`src/rtl/serial_adder.sv`:
```
// Bit-serial adder: one full-adder cell and a carry flip-flop add two WIDTH-bit
// operands LSB-first, one bit per clock, then pulse done with {cout, sum} valid.
module serial_adder #(
    parameter int WIDTH = 4
) (
    input  logic             clk,
    input  logic             rst,
    input  logic             start,
    input  logic [WIDTH-1:0] a,
    input  logic [WIDTH-1:0] b,
    output logic             busy,
    output logic             done,
    output logic [WIDTH-1:0] sum,
    output logic             cout
);

    localparam int CW = $clog2(WIDTH) + 1;
    localparam logic [CW-1:0] LAST = CW'(WIDTH - 1);

    typedef enum logic [1:0] {
        IDLE,
        SHIFT,
        DONE
    } state_e;

    state_e           state_q;
    logic [WIDTH-1:0] sh_a_q, sh_b_q, sum_q;
    logic [CW-1:0]    count_q;
    logic             carry_q, cout_q, busy_q, done_q;

    logic             bit_s_d, carry_d;
    logic [WIDTH-1:0] sh_a_d, sh_b_d, sum_d;

    // NOTE: every always_comb output gets a default before any partial
    // overwrite, so no path leaves a bit unassigned and no latch is inferred.
    always_comb begin
        bit_s_d          = sh_a_q[0] ^ sh_b_q[0] ^ carry_q;
        carry_d          = (sh_a_q[0] & sh_b_q[0]) | (sh_a_q[0] & carry_q)
                         | (sh_b_q[0] & carry_q);
        sh_a_d           = sh_a_q >> 1;
        sh_b_d           = sh_b_q >> 1;
        sum_d            = sum_q >> 1;
        sum_d[WIDTH-1]   = bit_s_d;
    end

    // NOTE: all state lives in this one clocked block and uses non-blocking
    // assignments, so every register sees the pre-edge value of the others.
    always_ff @(posedge clk) begin
        if (rst) begin
            state_q <= IDLE;
            sh_a_q  <= '0;
            sh_b_q  <= '0;
            sum_q   <= '0;
            count_q <= '0;
            carry_q <= 1'b0;
            cout_q  <= 1'b0;
            busy_q  <= 1'b0;
            done_q  <= 1'b0;
        end else begin
            case (state_q)
                IDLE: begin
                    done_q <= 1'b0;
                    if (start) begin
                        sh_a_q  <= a;
                        sh_b_q  <= b;
                        carry_q <= 1'b0;
                        count_q <= '0;
                        busy_q  <= 1'b1;
                        state_q <= SHIFT;
                    end
                end
                SHIFT: begin
                    sh_a_q  <= sh_a_d;
                    sh_b_q  <= sh_b_d;
                    sum_q   <= sum_d;
                    carry_q <= carry_d;
                    count_q <= count_q + CW'(1);
                    if (count_q == LAST) begin
                        cout_q  <= carry_d;
                        done_q  <= 1'b1;
                        state_q <= DONE;
                    end
                end
                DONE: begin
                    done_q  <= 1'b0;
                    busy_q  <= 1'b0;
                    state_q <= IDLE;
                end
                default: begin
                    busy_q  <= 1'b0;
                    done_q  <= 1'b0;
                    state_q <= IDLE;
                end
            endcase
        end
    end

    assign busy = busy_q;
    assign done = done_q;
    assign sum  = sum_q;
    assign cout = cout_q;

endmodule

```
`config.mk`:
```
export PLATFORM = ihp-sg13g2
export DESIGN_NAME = serial_adder
export DESIGN_NICKNAME = d
export VERILOG_FILES = /design/src/rtl/serial_adder.sv
export SDC_FILE = /design/constraint.sdc
export NUM_CORES = 1
export LEC_CHECK = 0
export ABC_AREA = 0
export BUFFER_PORTS_ARGS = -buffer_cell sg13g2_buf_2
export CAP_MARGIN = 20
export CORE_MARGIN = 35
export CORE_UTILIZATION = 44
export CTS_CLUSTER_SIZE = 7
export DETAILED_ROUTE_END_ITERATION = 16
export SYNTH_ARGS = -nofsm -noshare
export SYNTH_HDL_FRONTEND = slang
export SYNTH_SLANG_ARGS = --single-unit
```
`constraint.sdc`:
```
create_clock -name clk -period 1.89 [get_ports clk]
set_input_delay 0.567 -clock clk [delete_from_list [all_inputs] [get_ports clk]]
set_output_delay 0.567 -clock clk [all_outputs]
set_load 0.02 [all_outputs]
```
======== Word level (Yosys, flattened, before mapping) ========
Index checks and enable logic that the tools add are counted.
word-level totals
  flip-flop bits (word level) ............. 21
  input bits .............................. 11
  output and inout port bits .............. 7
  word-level logic and storage cells ...... 42
operators by class
  add/sub/neg operators ................... 1
  equality and inequality tests ........... 4
  multiplexer cells ....................... 13
  bitwise gates (word level) .............. 8
  reductions and logical operators ........ 7
operators with widths
  operator                                                               count
  4-bit case mux with 2 select lines                                     2
  4-bit two-way mux                                                      2
  2-bit AND reduction                                                    4
  3-bit case mux with 2 select lines                                     1
  2-bit two-way mux                                                      2
  2-bit inequality test, second input constant                           2
  1-bit case mux with 2 select lines                                     2
  2-bit case mux with 2 select lines                                     1
  3-bit by 1-bit adder with 3-bit output, second input constant          1
  1-bit bitwise AND                                                      3
  3-bit by 2-bit equality test with 1-bit output, second input constant  1
  3-bit two-way mux                                                      1
  2-bit by 1-bit equality test with 1-bit output, second input constant  1
  2-bit zero test                                                        1
  1-bit two-way mux                                                      2
  1-bit bitwise OR                                                       2
  2-bit nonzero test                                                     1
  2-bit OR reduction                                                     1
  1-bit bitwise XOR                                                      2
  1-bit inverter                                                         1

======== Logic depth before layout (Yosys ltp) ========
Gate-level depths: netlist (run 1).
  word-level depth ........................ 4
  depth in mapped cells ................... 5
  mapped depth without buffers ............ 3

======== Worst setup path before layout (run 1) ========
OpenSTA, ideal clock, no wires.
  path type ............................... input port to flip-flop
  start point ............................. input start
  end point ............................... register sh_a_q[0]
  library setup time ...................... 138 ps
  arrival time ............................ 936 ps
  required time ........................... 1,752 ps
  path slack .............................. 816 ps
  cell stages on the path ................. 4
  path buffers ............................ 1
  cell sequence ........................... or2_1 -> buf_4 -> nand2_2 -> a221oi_1
between the ends
  longest elaborated chain between the ends .. 2
RTL lines
  element                          line  source
  start: declaration               8     input logic start,
  2-bit inequality test (no line)  -
  2-bit AND reduction (no line)    -
  end signal: assignment           51    sh_a_q <= '0;
  end signal: assignment           64    sh_a_q <= a;
  end signal: assignment           73    sh_a_q <= sh_a_d;
  end: declaration                 27    logic [WIDTH-1:0] sh_a_q, sh_b_q, sum_q;
No other way between the ends.
A chain may end at the register's enable or synchronous reset.

======== Worst setup path after layout (run 1) ========
  start point ............................. register state_q[0]
  end point ............................... register sh_a_q[2]
between the ends
  longest elaborated chain between the ends .. 3
  elaborated cells on any way between the ends .. 6
  those cells by class .................... 2 x eq/ne; 1 x mux; 3 x reduce/logical
RTL lines
  element                                                                            line  source
  start: declaration                                                                 26    state_e state_q;
  start signal: assignment                                                           50    state_q <= IDLE;
  start signal: assignment                                                           69    state_q <= SHIFT;
  start signal: assignment                                                           81    state_q <= DONE;
  2-bit by 1-bit equality test with 1-bit output or 2-bit zero test (tied branches)  60    case (state_q)
  2-bit nonzero test (no line) or 2-bit inequality test (tied branches)              -
  2-bit AND reduction (no line)                                                      -
Several ways; a longest one is shown, not always the timed one.

==> impl_metrics.py, run 1 <==
metrics = {
    "critical_path": {
        "cp_data_arrival_time_ps": 1160,
        "crit_type": "register to register",
        "reg2reg_from": "state_q[0]",
        "startpoint": "state_q[0]",
        "worstPathMaxFanout": 8,
        "critPathLaunchType": "register",
        "cp.required_ps": 1950,
        "worst_setup_path_end_kind": "register",
    },
    "cells_and_area": {
        "diodes": 0,
        "layout-drive-gt1-share_pct": 15.7,
        "instances_no_fill": 166,
        "final_area_um2": 2340,
        "register_area_um2": 1030,
        "multi_input_area_um2": 831,
        "final_nets": 176,
        "final_util_pct": 53.1,
        "fillers": 260,
        "areaGrowthSynthToFinish_pct": 11.9,
    },
    "floorplan": {
        "core_area_um2": 4410,
        "initial_core_util_pct": 47.5,
        "ioPinCount": 18,
        "die_x_um": 139,
        "dieArea_um2": 19300,
        "nWellTaps": 0,
        "fp.dieH_um": 139,
        "num_rows": 17,
    },
    "placed_design": {
        "globalplace.congestion": 0.481,
        "hpwl_um": 2870,
        "portBuffers": 17,
        "placed_cell_area_um2": 2280,
        "numPlacedInstances": 158,
    },
    "drt": {
        "vias": 909,
        "ant_nets": 0,
        "first_pass_iters": 4,
        "routedWlPerCell_um": 21.9,
        "viasPerCell": 5.48,
        "drc_errors": 0,
        "wl_um": 3640,
        "drt_iter0_markers": 41,
    },
    "status": {
        "status": "finished clean",
    },
    "run": {
        "maxCapViolCount": 0,
    },
    "power": {
        "power_uw": 857,
        "power.density_nw_per_um2": 366,
        "p_leak_nw": 137,
        "peakVddDrop_uv": 2440,
    },
    "clock_network": {
        "clock_path_buffers": 2,
        "cts.sinks": 21,
        "cts_setup_buffers": 0,
        "cts_buffers": 5,
        "cts.hold.buffers_added": 0,
        "clk-insertion-delay-late_ps": 210,
        "root_buffer": "buf_2",
        "cts_tree": "built",
        "clk_pin_slew_ps": 70,
        "h-tree-depth": 2,
        "cts_resized": 0,
    },
    "sta": {
        "fmax_mhz": 913,
        "slew_headroom_pct": 90.2,
        "worstMarginPinSlew_ps": 245,
        "hold_violations": 0,
        "finalCriticalPeriod_ps": 1100,
        "drv_fanout": 0,
        "rsz0062_at_grt": "false",
        "tns_ps": 0,
        "final-setup-viol-count": 0,
        "skew_ps": 11.3,
        "drv_slew": 0,
        "finalCritPeriodShare_pct": 58.0,
    },
    "synthesis": {
        "ys_seq_area_share_pct": 49.1,
        "synthFlopType": "dfrbpq_1",
        "syn_avg_cell_area_um2": 17.4,
        "synth_area_um2": 2090,
        "synth_cell_types": 30,
        "yosysWarnings": 1,
        "syn_inst": 120,
        "ys_ff_latch": 21,
    },
    "hold_path": {
        "hp-start": "done",
        "hold_path_class": "register to register",
    },
    "global_routing": {
        "grt_usage_pct": 2.66,
        "antenna_found_initial": 0,
        "grt_pass1_vias": 928,
        "grt-ovfl-total": 0,
        "grt_pass1_wl_um": 5720,
        "grt_max_degree": 9,
    },
}
-- metrics by stage --
| stage | setup slack (ps) | hold WS [ps] |
|---|---|---|
| finish | 795 | 297 |
| global route | 682 | 319 |
| CTS | 783 | 303 |
| detailed placement | 639 | 285 |
| global placement | 689 | 283 |
| floorplan | 816 | 278 |
-- flip-flops by register name, indices dropped and copies added, names as in the netlist --
register / cells
busy: 1
carry_q: 1
count_q: 3
cout: 1
done: 1
sh_a_q: 4
sh_b_q: 4
state_q: 2
sum: 4
-- routing by layer --
metal,track usage [%],up-vias,routed length [µm]
Metal1,-,500,-
Metal5,0,-,0
Metal4,0,0,13
Metal2,6.49,402,1950
Metal3,4.38,7,1680
-- power breakdown --
part	switching (mW)	internal, mW	total (mW)
Clock	0.0999	0.0577	0.158
Sequential	0.0109	0.620	0.631
Combinational	0.0386	0.0295	0.0681
-- cell usage in the layout, fill, tap and decap left out, types with 2 or more instances in the layout --
cell	instances
nand3_1	4
a21o_1	2
nor2b_1	5
a21oi_1	9
and3_1	6
dfrbpq_1	21
nand2_1	13
inv_1	12
buf_2	22
nand3b_1	8
nand2b_1	3
buf_1	8
tiehi	21
nor2_1	5
a221oi_1	6
o21ai_1	9
-- worst max-delay path: stages, from the launching register on --
cell and delay (ps):
dfrbpq_1 260, buf_1 180, or2_1 200, nand2_2 130, a221oi_1 190
-- path summary, 6_finish.rpt --
path / slack [ps] / endpoint / cells after the start
min: 300 / done / 2
max reg2reg: 790 / sh_a_q[2] / 4
min reg2reg: 300 / done / 2
max: 790 / sh_a_q[2] / 4
-- kinds of logic (layout without fill, tap and decap cells) --
kind of cell / count (synthesis) / count (layout) / share of synthesized area (%)
simple gates: 52 / 52 / 24.4
compound gates: 27 / 27 / 13.7
flops: 21 / 21 / 49.1
buf+inv: 17 / 43 / 10.8
other cells: 1 / 21 / 0.347
xor+xnor: 1 / 1 / 0.693
mux: 1 / 1 / 0.867
-- synthesized netlist by cell type, types with 3 or more instances --
master / instances / area [µm²]
and3_1: 6 / 76.2
inv_1: 9 / 49.0
a221oi_1: 6 / 87.1
o21ai_1: 9 / 81.6
nand2_1: 13 / 94.3
nand2b_1: 3 / 27.2
dfrbpq_1: 21 / 1030
nand3b_1: 8 / 102
nand3_1: 4 / 36.3
nor2_1: 5 / 36.3
a21oi_1: 9 / 81.6
nor2b_1: 5 / 45.4
-- cell type report --
| type | count | area share (%) |
|---|---|---|
| multi-input cells | 81 | 35.5 |
| inverters | 10 | 2.40 |
| repair buffers | 25 | 9.06 |
| clock buffers | 5 | 1.94 |
| tie cells | 21 | 6.51 |
| clock inverters | 3 | 0.697 |
| flip-flops and latches | 21 | 43.9 |
No activity file was read; power rests on OpenSTA's default activity.
==> run 2, diff against run 1 <==
ABC_AREA = 1   (was 0)
PLACE_DENSITY = 0.69   (was default)
clock period = 0.9 ns   (was 1.89 ns; I/O delays follow)
==> run 2 against run 1 <==
Compared with the run above: via count decreased by 2.5%; cell area is 1.8% lower; die area fell by 5.3%; setup slack worse by 740 ps; highest routed layer unchanged; largest cell class unchanged; synthesized cell count rose by 3.3%.
==> impl_metrics.py, run 2 <==
metrics = {
    "global_routing": {
        "grt-ovfl-total": 0,
        "grt_max_degree": 9,
        "antenna_found_initial": 0,
        "grt_usage_pct": 2.66,
        "grt_pass1_wl_um": 5230,
        "grt_pass1_vias": 872,
    },
    "power": {
        "peakVddDrop_uv": 9420,
        "power.density_nw_per_um2": 838,
        "power_mw": 1.93,
        "p_leak_nw": 106,
    },
    "drt": {
        "viasPerCell": 4.95,
        "vias": 886,
        "wl_metal2_um": 2010,
        "routedWlPerCell_um": 19.0,
        "drt_iter0_markers": 41,
        "first_pass_iters": 3,
        "ant_nets": 0,
        "wl_um": 3400,
        "metal4_wirelength_um": 39,
        "drc_errors": 0,
        "wl_metal3_um": 1350,
    },
    "sta": {
        "hold-worst-slack_ps": 244,
        "finalCritPeriodShare_pct": 93.6,
        "slew_headroom_pct": 92.0,
        "final-setup-viol-count": 0,
        "tns_ps": 0,
        "hold_violations": 0,
        "fmax_mhz": 1190,
        "drv_fanout": 0,
        "finalCriticalPeriod_ps": 842,
        "rsz0062_at_grt": "false",
        "worstMarginPinSlew_ps": 201,
        "drv_slew": 0,
        "skew_ps": 6.26,
    },
    "synthesis": {
        "yosys-mux-area-fraction_pct": 0,
        "synthSimpleGateAreaFrac_pct": 21.0,
        "synthFlopType": "dfrbpq_1",
        "syn_inst": 124,
        "synth_top_area_cell": "dfrbpq_1",
        "yosysWarnings": 1,
        "yosysMostFrequentCell": "dfrbpq_1",
        "ys_ff_latch": 21,
        "synth_cell_types": 19,
        "ys_seq_area_share_pct": 54.9,
        "synth_comb_area_leader": "simple AND/OR/NAND/NOR gates",
        "yosysTopAreaCellShare_pct": 54.9,
        "syn_avg_cell_area_um2": 15.1,
        "synth_xor_area_share_pct": 0.774,
        "synth-compound-area-share_pct": 14.5,
        "netlist_top_cells_count": "21 x dfrbpq_1, 20 x o21ai_1, 17 x nor2_1",
        "synth_area_um2": 1870,
        "synth.area.top_cells": "dfrbpq_1 55%, o21ai_1 9.7%, nor2_1 6.6%",
    },
    "hold_path": {
        "hold_path_class": "primary input to register",
    },
    "placed_design": {
        "hpwl_um": 2710,
        "numPlacedInstances": 169,
        "globalplace.congestion": 0.475,
        "placed_cell_area_um2": 2220,
        "portBuffers": 17,
    },
    "cells_and_area": {
        "final_area_um2": 2300,
        "final_nets": 189,
        "areaGrowthSynthToFinish_pct": 22.7,
        "layout-drive-gt1-share_pct": 20.7,
        "fillers": 235,
        "final_cell_mix": "26 x buf_2, 21 x dfrbpq_1, 21 x tiehi, 20 x o21ai_1, 18 x inv_1",
        "diodes": 0,
        "instances_no_fill": 179,
        "layout_commonest_cell": "buf_2",
    },
    "clock_network": {
        "cts_tree": "built",
        "clock_path_buffers": 2,
        "cts.sinks": 21,
        "cts_buffers": 5,
        "cts.hold.buffers_added": 0,
        "clk_pin_slew_ps": 70,
        "h-tree-depth": 2,
        "clk-insertion-delay-late_ps": 190,
        "root_buffer": "buf_2",
    },
    "floorplan": {
        "dieArea_um2": 18300,
        "fp.dieH_um": 135,
        "nWellTaps": 0,
        "core_area_um2": 3920,
        "num_rows": 16,
        "ioPinCount": 18,
        "initial_core_util_pct": 47.8,
        "die_x_um": 135,
    },
    "critical_path": {
        "regToRegSetupSlack_ps": 60,
        "cp_data_arrival_time_ps": 930,
        "worstPathMaxFanout": 7,
        "worst_setup_path_end_kind": "register",
        "crit_type": "register to register",
        "critPathLaunchType": "register",
        "cp.required_ps": 990,
    },
    "run": {
        "maxCapViolCount": 0,
    },
    "status": {
        "status": "finished clean",
    },
}
==> run 2: cell count changes after synthesis, moves of 3 or more <==
cell / previous run / this run
inv_2: 1 / 4
o21ai_1: 9 / 20
a221oi_1: 6 / 0
and3_1: 6 / 0
nand3b_1: 8 / 0
inv_1: 9 / 15
nand2_2: 1 / 4
nor2_1: 5 / 17
nor2b_1: 5 / 2
==> run 2: worst paths after layout <==
| path | from | end | cells past startpoint |
|---|---|---|---|
| worst max register to register | state_q[0] | sum[3] | 6 |
| worst max-delay path | state_q[0] | sum[3] | 6 |
| worst min register to register | count_q[1] | count_q[1] | 2 |
| worst min-delay path | b[3] | sh_b_q[3] | 3 |
==> run 2: area by class of cell <==
class | count | area (µm²) | share of cell area, %
Tie cell | 21 | 152 | 6.62
Clock inverter | 3 | 16.3 | 0.710
Clock buffer | 5 | 45.4 | 1.97
Timing Repair Buffer | 30 | 256 | 11.1
Inverter | 20 | 122 | 5.28
Multi-Input combinational cell | 79 | 680 | 29.6
Sequential cell | 21 | 1030 | 44.7
==> run 2: kinds of logic after synthesis <==
kind of cell	Yosys count
other cells	1
simple gates	48
xor+xnor	1
compound gates	30
flops	21
buf+inv	23
==> run 2: routing by layer <==
layer	global-route usage [%]	vias to the layer above	share of wire (%)
Metal1	-	499	-
Metal2	6.98	380	59
Metal3	3.99	7	40
Metal4	0	0	1.1
Metal5	0	-	0
==> run 2: metrics by stage <==
step	setup WS (ps)	util, %
2_1_floorplan	130	-
3_3_place_gp	-21.8	56.7
3_5_place_dp	-34.8	56.7
4_1_cts	30.1	58.2
5_1_grt	5.52	58.7
6_report	58.0	58.7
==> run 2: timing repair <==
item	CTS	global route
gates resized for setup	0	2
endpoints found under the hold margin	0	0
setup buffers	0	2
setup endpoints to repair	0	8
==> run 2: critical path: stages, from the launching register on <==
cell	delay [ps]
dfrbpq_1	250
inv_4	50
nor2_2	150
buf_1	130
nand2_1	60
nor2b_1	70
nor2b_1	40
==> run 2: power by group <==
| group | internal, mW | total [mW] | switching, mW |
|---|---|---|---|
| clock network | 0.121 | 0.325 | 0.203 |
| registers | 1.34 | 1.37 | 0.0308 |
| logic | 0.0912 | 0.232 | 0.140 |
| total | 1.55 | 1.93 | 0.375 |
==> run 3, diff against run 2 <==
GPL_TIMING_DRIVEN = 0   (was default)
==> run 3 against run 2 <==
Compared with the run above: setup slack better by 3.0 ps; sequential share of layout area is 0.26 points lower; worst hold slack worse by 28 ps; die area stayed put; utilization is 0.56 points higher; final cell count is 1.7% lower; non-clock buffer count is 3 lower; critical path depth is 2 higher; total power is 0.81% higher; register-to-register slack hardly changed; cell area is 0.95% higher; clock skew is 0.78 ps higher.
==> impl_metrics.py, run 3 (synthesized netlist as in run 2, its figures left out) <==
metrics = {
    "sta": {
        "worstMarginPinSlew_ps": 192,
        "finalCriticalPeriod_ps": 839,
        "tns_ps": 0,
        "finalCritPeriodShare_pct": 93.2,
        "fmax_mhz": 1190,
        "drv_slew": 0,
        "hold_violations": 0,
        "slew_headroom_pct": 92.4,
        "drv_fanout": 0,
        "skew_ps": 7.04,
        "final-setup-viol-count": 0,
    },
    "clock_network": {
        "clk_pin_slew_ps": 70,
        "clk-insertion-delay-late_ps": 200,
        "cts.sinks": 21,
        "cts.hold.buffers_added": 0,
        "cts_buffers": 5,
        "clock_path_buffers": 2,
        "root_buffer": "buf_2",
        "cts_tree": "built",
        "h-tree-depth": 2,
    },
    "global_routing": {
        "grt_pass1_wl_um": 5420,
        "grt-ovfl-total": 0,
        "grt_usage_pct": 2.69,
        "grt_pass1_vias": 906,
        "antenna_found_initial": 0,
        "grt_max_degree": 9,
    },
    "floorplan": {
        "dieArea_um2": 18300,
        "die_x_um": 135,
        "fp.dieH_um": 135,
        "core_area_um2": 3920,
        "ioPinCount": 18,
        "nWellTaps": 0,
        "num_rows": 16,
        "initial_core_util_pct": 47.8,
    },
    "cells_and_area": {
        "final_util_pct": 59.3,
        "areaGrowthSynthToFinish_pct": 23.9,
        "layout_commonest_cell": "buf_2",
        "instances_no_fill": 176,
        "final_cell_mix": "23 x buf_2, 21 x tiehi, 20 x o21ai_1, 19 x dfrbpq_1, 18 x inv_1",
        "layout-drive-gt1-share_pct": 23.3,
        "final_nets": 186,
        "diodes": 0,
    },
    "critical_path": {
        "cp.required_ps": 980,
        "worst_setup_path_end_kind": "register",
        "cp_data_arrival_time_ps": 920,
        "critPathLaunchType": "register",
        "crit_type": "register to register",
        "worstPathMaxFanout": 8,
    },
    "drt": {
        "metal4_wirelength_um": 59,
        "viasPerCell": 4.96,
        "ant_nets": 0,
        "vias": 873,
        "wl_metal2_um": 1970,
        "drt_iter0_markers": 33,
        "first_pass_iters": 4,
        "drc_errors": 0,
        "wl_um": 3390,
        "routedWlPerCell_um": 19.2,
        "wl_metal3_um": 1350,
    },
    "placed_design": {
        "portBuffers": 17,
        "numPlacedInstances": 165,
        "hpwl_um": 2710,
        "globalplace.congestion": 0.476,
    },
    "run": {
        "maxCapViolCount": 0,
    },
    "hold_path": {
        "hold_path_class": "primary input to register",
    },
    "power": {
        "p_leak_nw": 111,
        "power.density_nw_per_um2": 836,
        "peakVddDrop_uv": 10400,
    },
    "status": {
        "status": "finished clean",
    },
}
-- run 3: cell count changes in the layout (fill, tap and decap cells not counted), sizes merged --
cell,change
buf,-3
-- run 3: critical path, stage by stage (launching register included) --
cell and delay, ps:
dfrbpq_2 210, inv_2 50, nand2_2 40, buf_4 100
buf_4 110, nand2_1 60, o21ai_1 40, nor2_1 50
nor2_1 60
-- run 3: report_power, final --
part	total [mW]	switching (mW)	internal, mW
clock network	0.326	0.205	0.121
logic	0.245	0.142	0.103
registers	1.37	0.0300	1.34
total	1.94	0.377	1.57
-- run 3: through the flow --
step / hold WS (ps) / worst slack, ps / power (mW) / cell area (µm²)
floorplan: 262 / 130 / 1.54 / 2020
global placement: 275 / -45.7 / 1.61 / 2170
detailed placement: 283 / -256 / 1.62 / 2200
CTS: 213 / 18.9 / 1.94 / 2290
global route: 198 / -1.97 / 2.03 / 2320
finish: 216 / 60.9 / 1.94 / 2320
-- run 3: final timing paths --
check	to	cells after the start	slack, ps	from
min	busy	2	220	rst
max reg2reg	sh_a_q[1]	8	60	state_q[1]
max	sh_a_q[1]	8	60	state_q[1]
min reg2reg	busy	1	270	state_q[1]
-- run 3: layer usage --
| layer | global-route usage, % | share of wire [%] |
|---|---|---|
| Metal4 | 0 | 1.7 |
| Metal2 | 6.85 | 58 |
| Metal3 | 4.19 | 40 |
| Metal5 | 0 | 0 |
-- run 3: layout make-up --
class,count,area (µm²)
Fill cell,220,1600
Sequential cell,21,1030
Multi-Input combinational cell,79,684
Timing Repair Buffer,24,230
Tie cell,21,152
Inverter,20,125
Clock buffer,5,45.4
Buffer,3,36.3
Clock inverter,3,16.3
-- run 3: what timing repair did --
item,CTS,global route
pin swaps,0,2
resized for setup,8,2
endpoints found under the setup margin,13,8
setup buffers,0,3
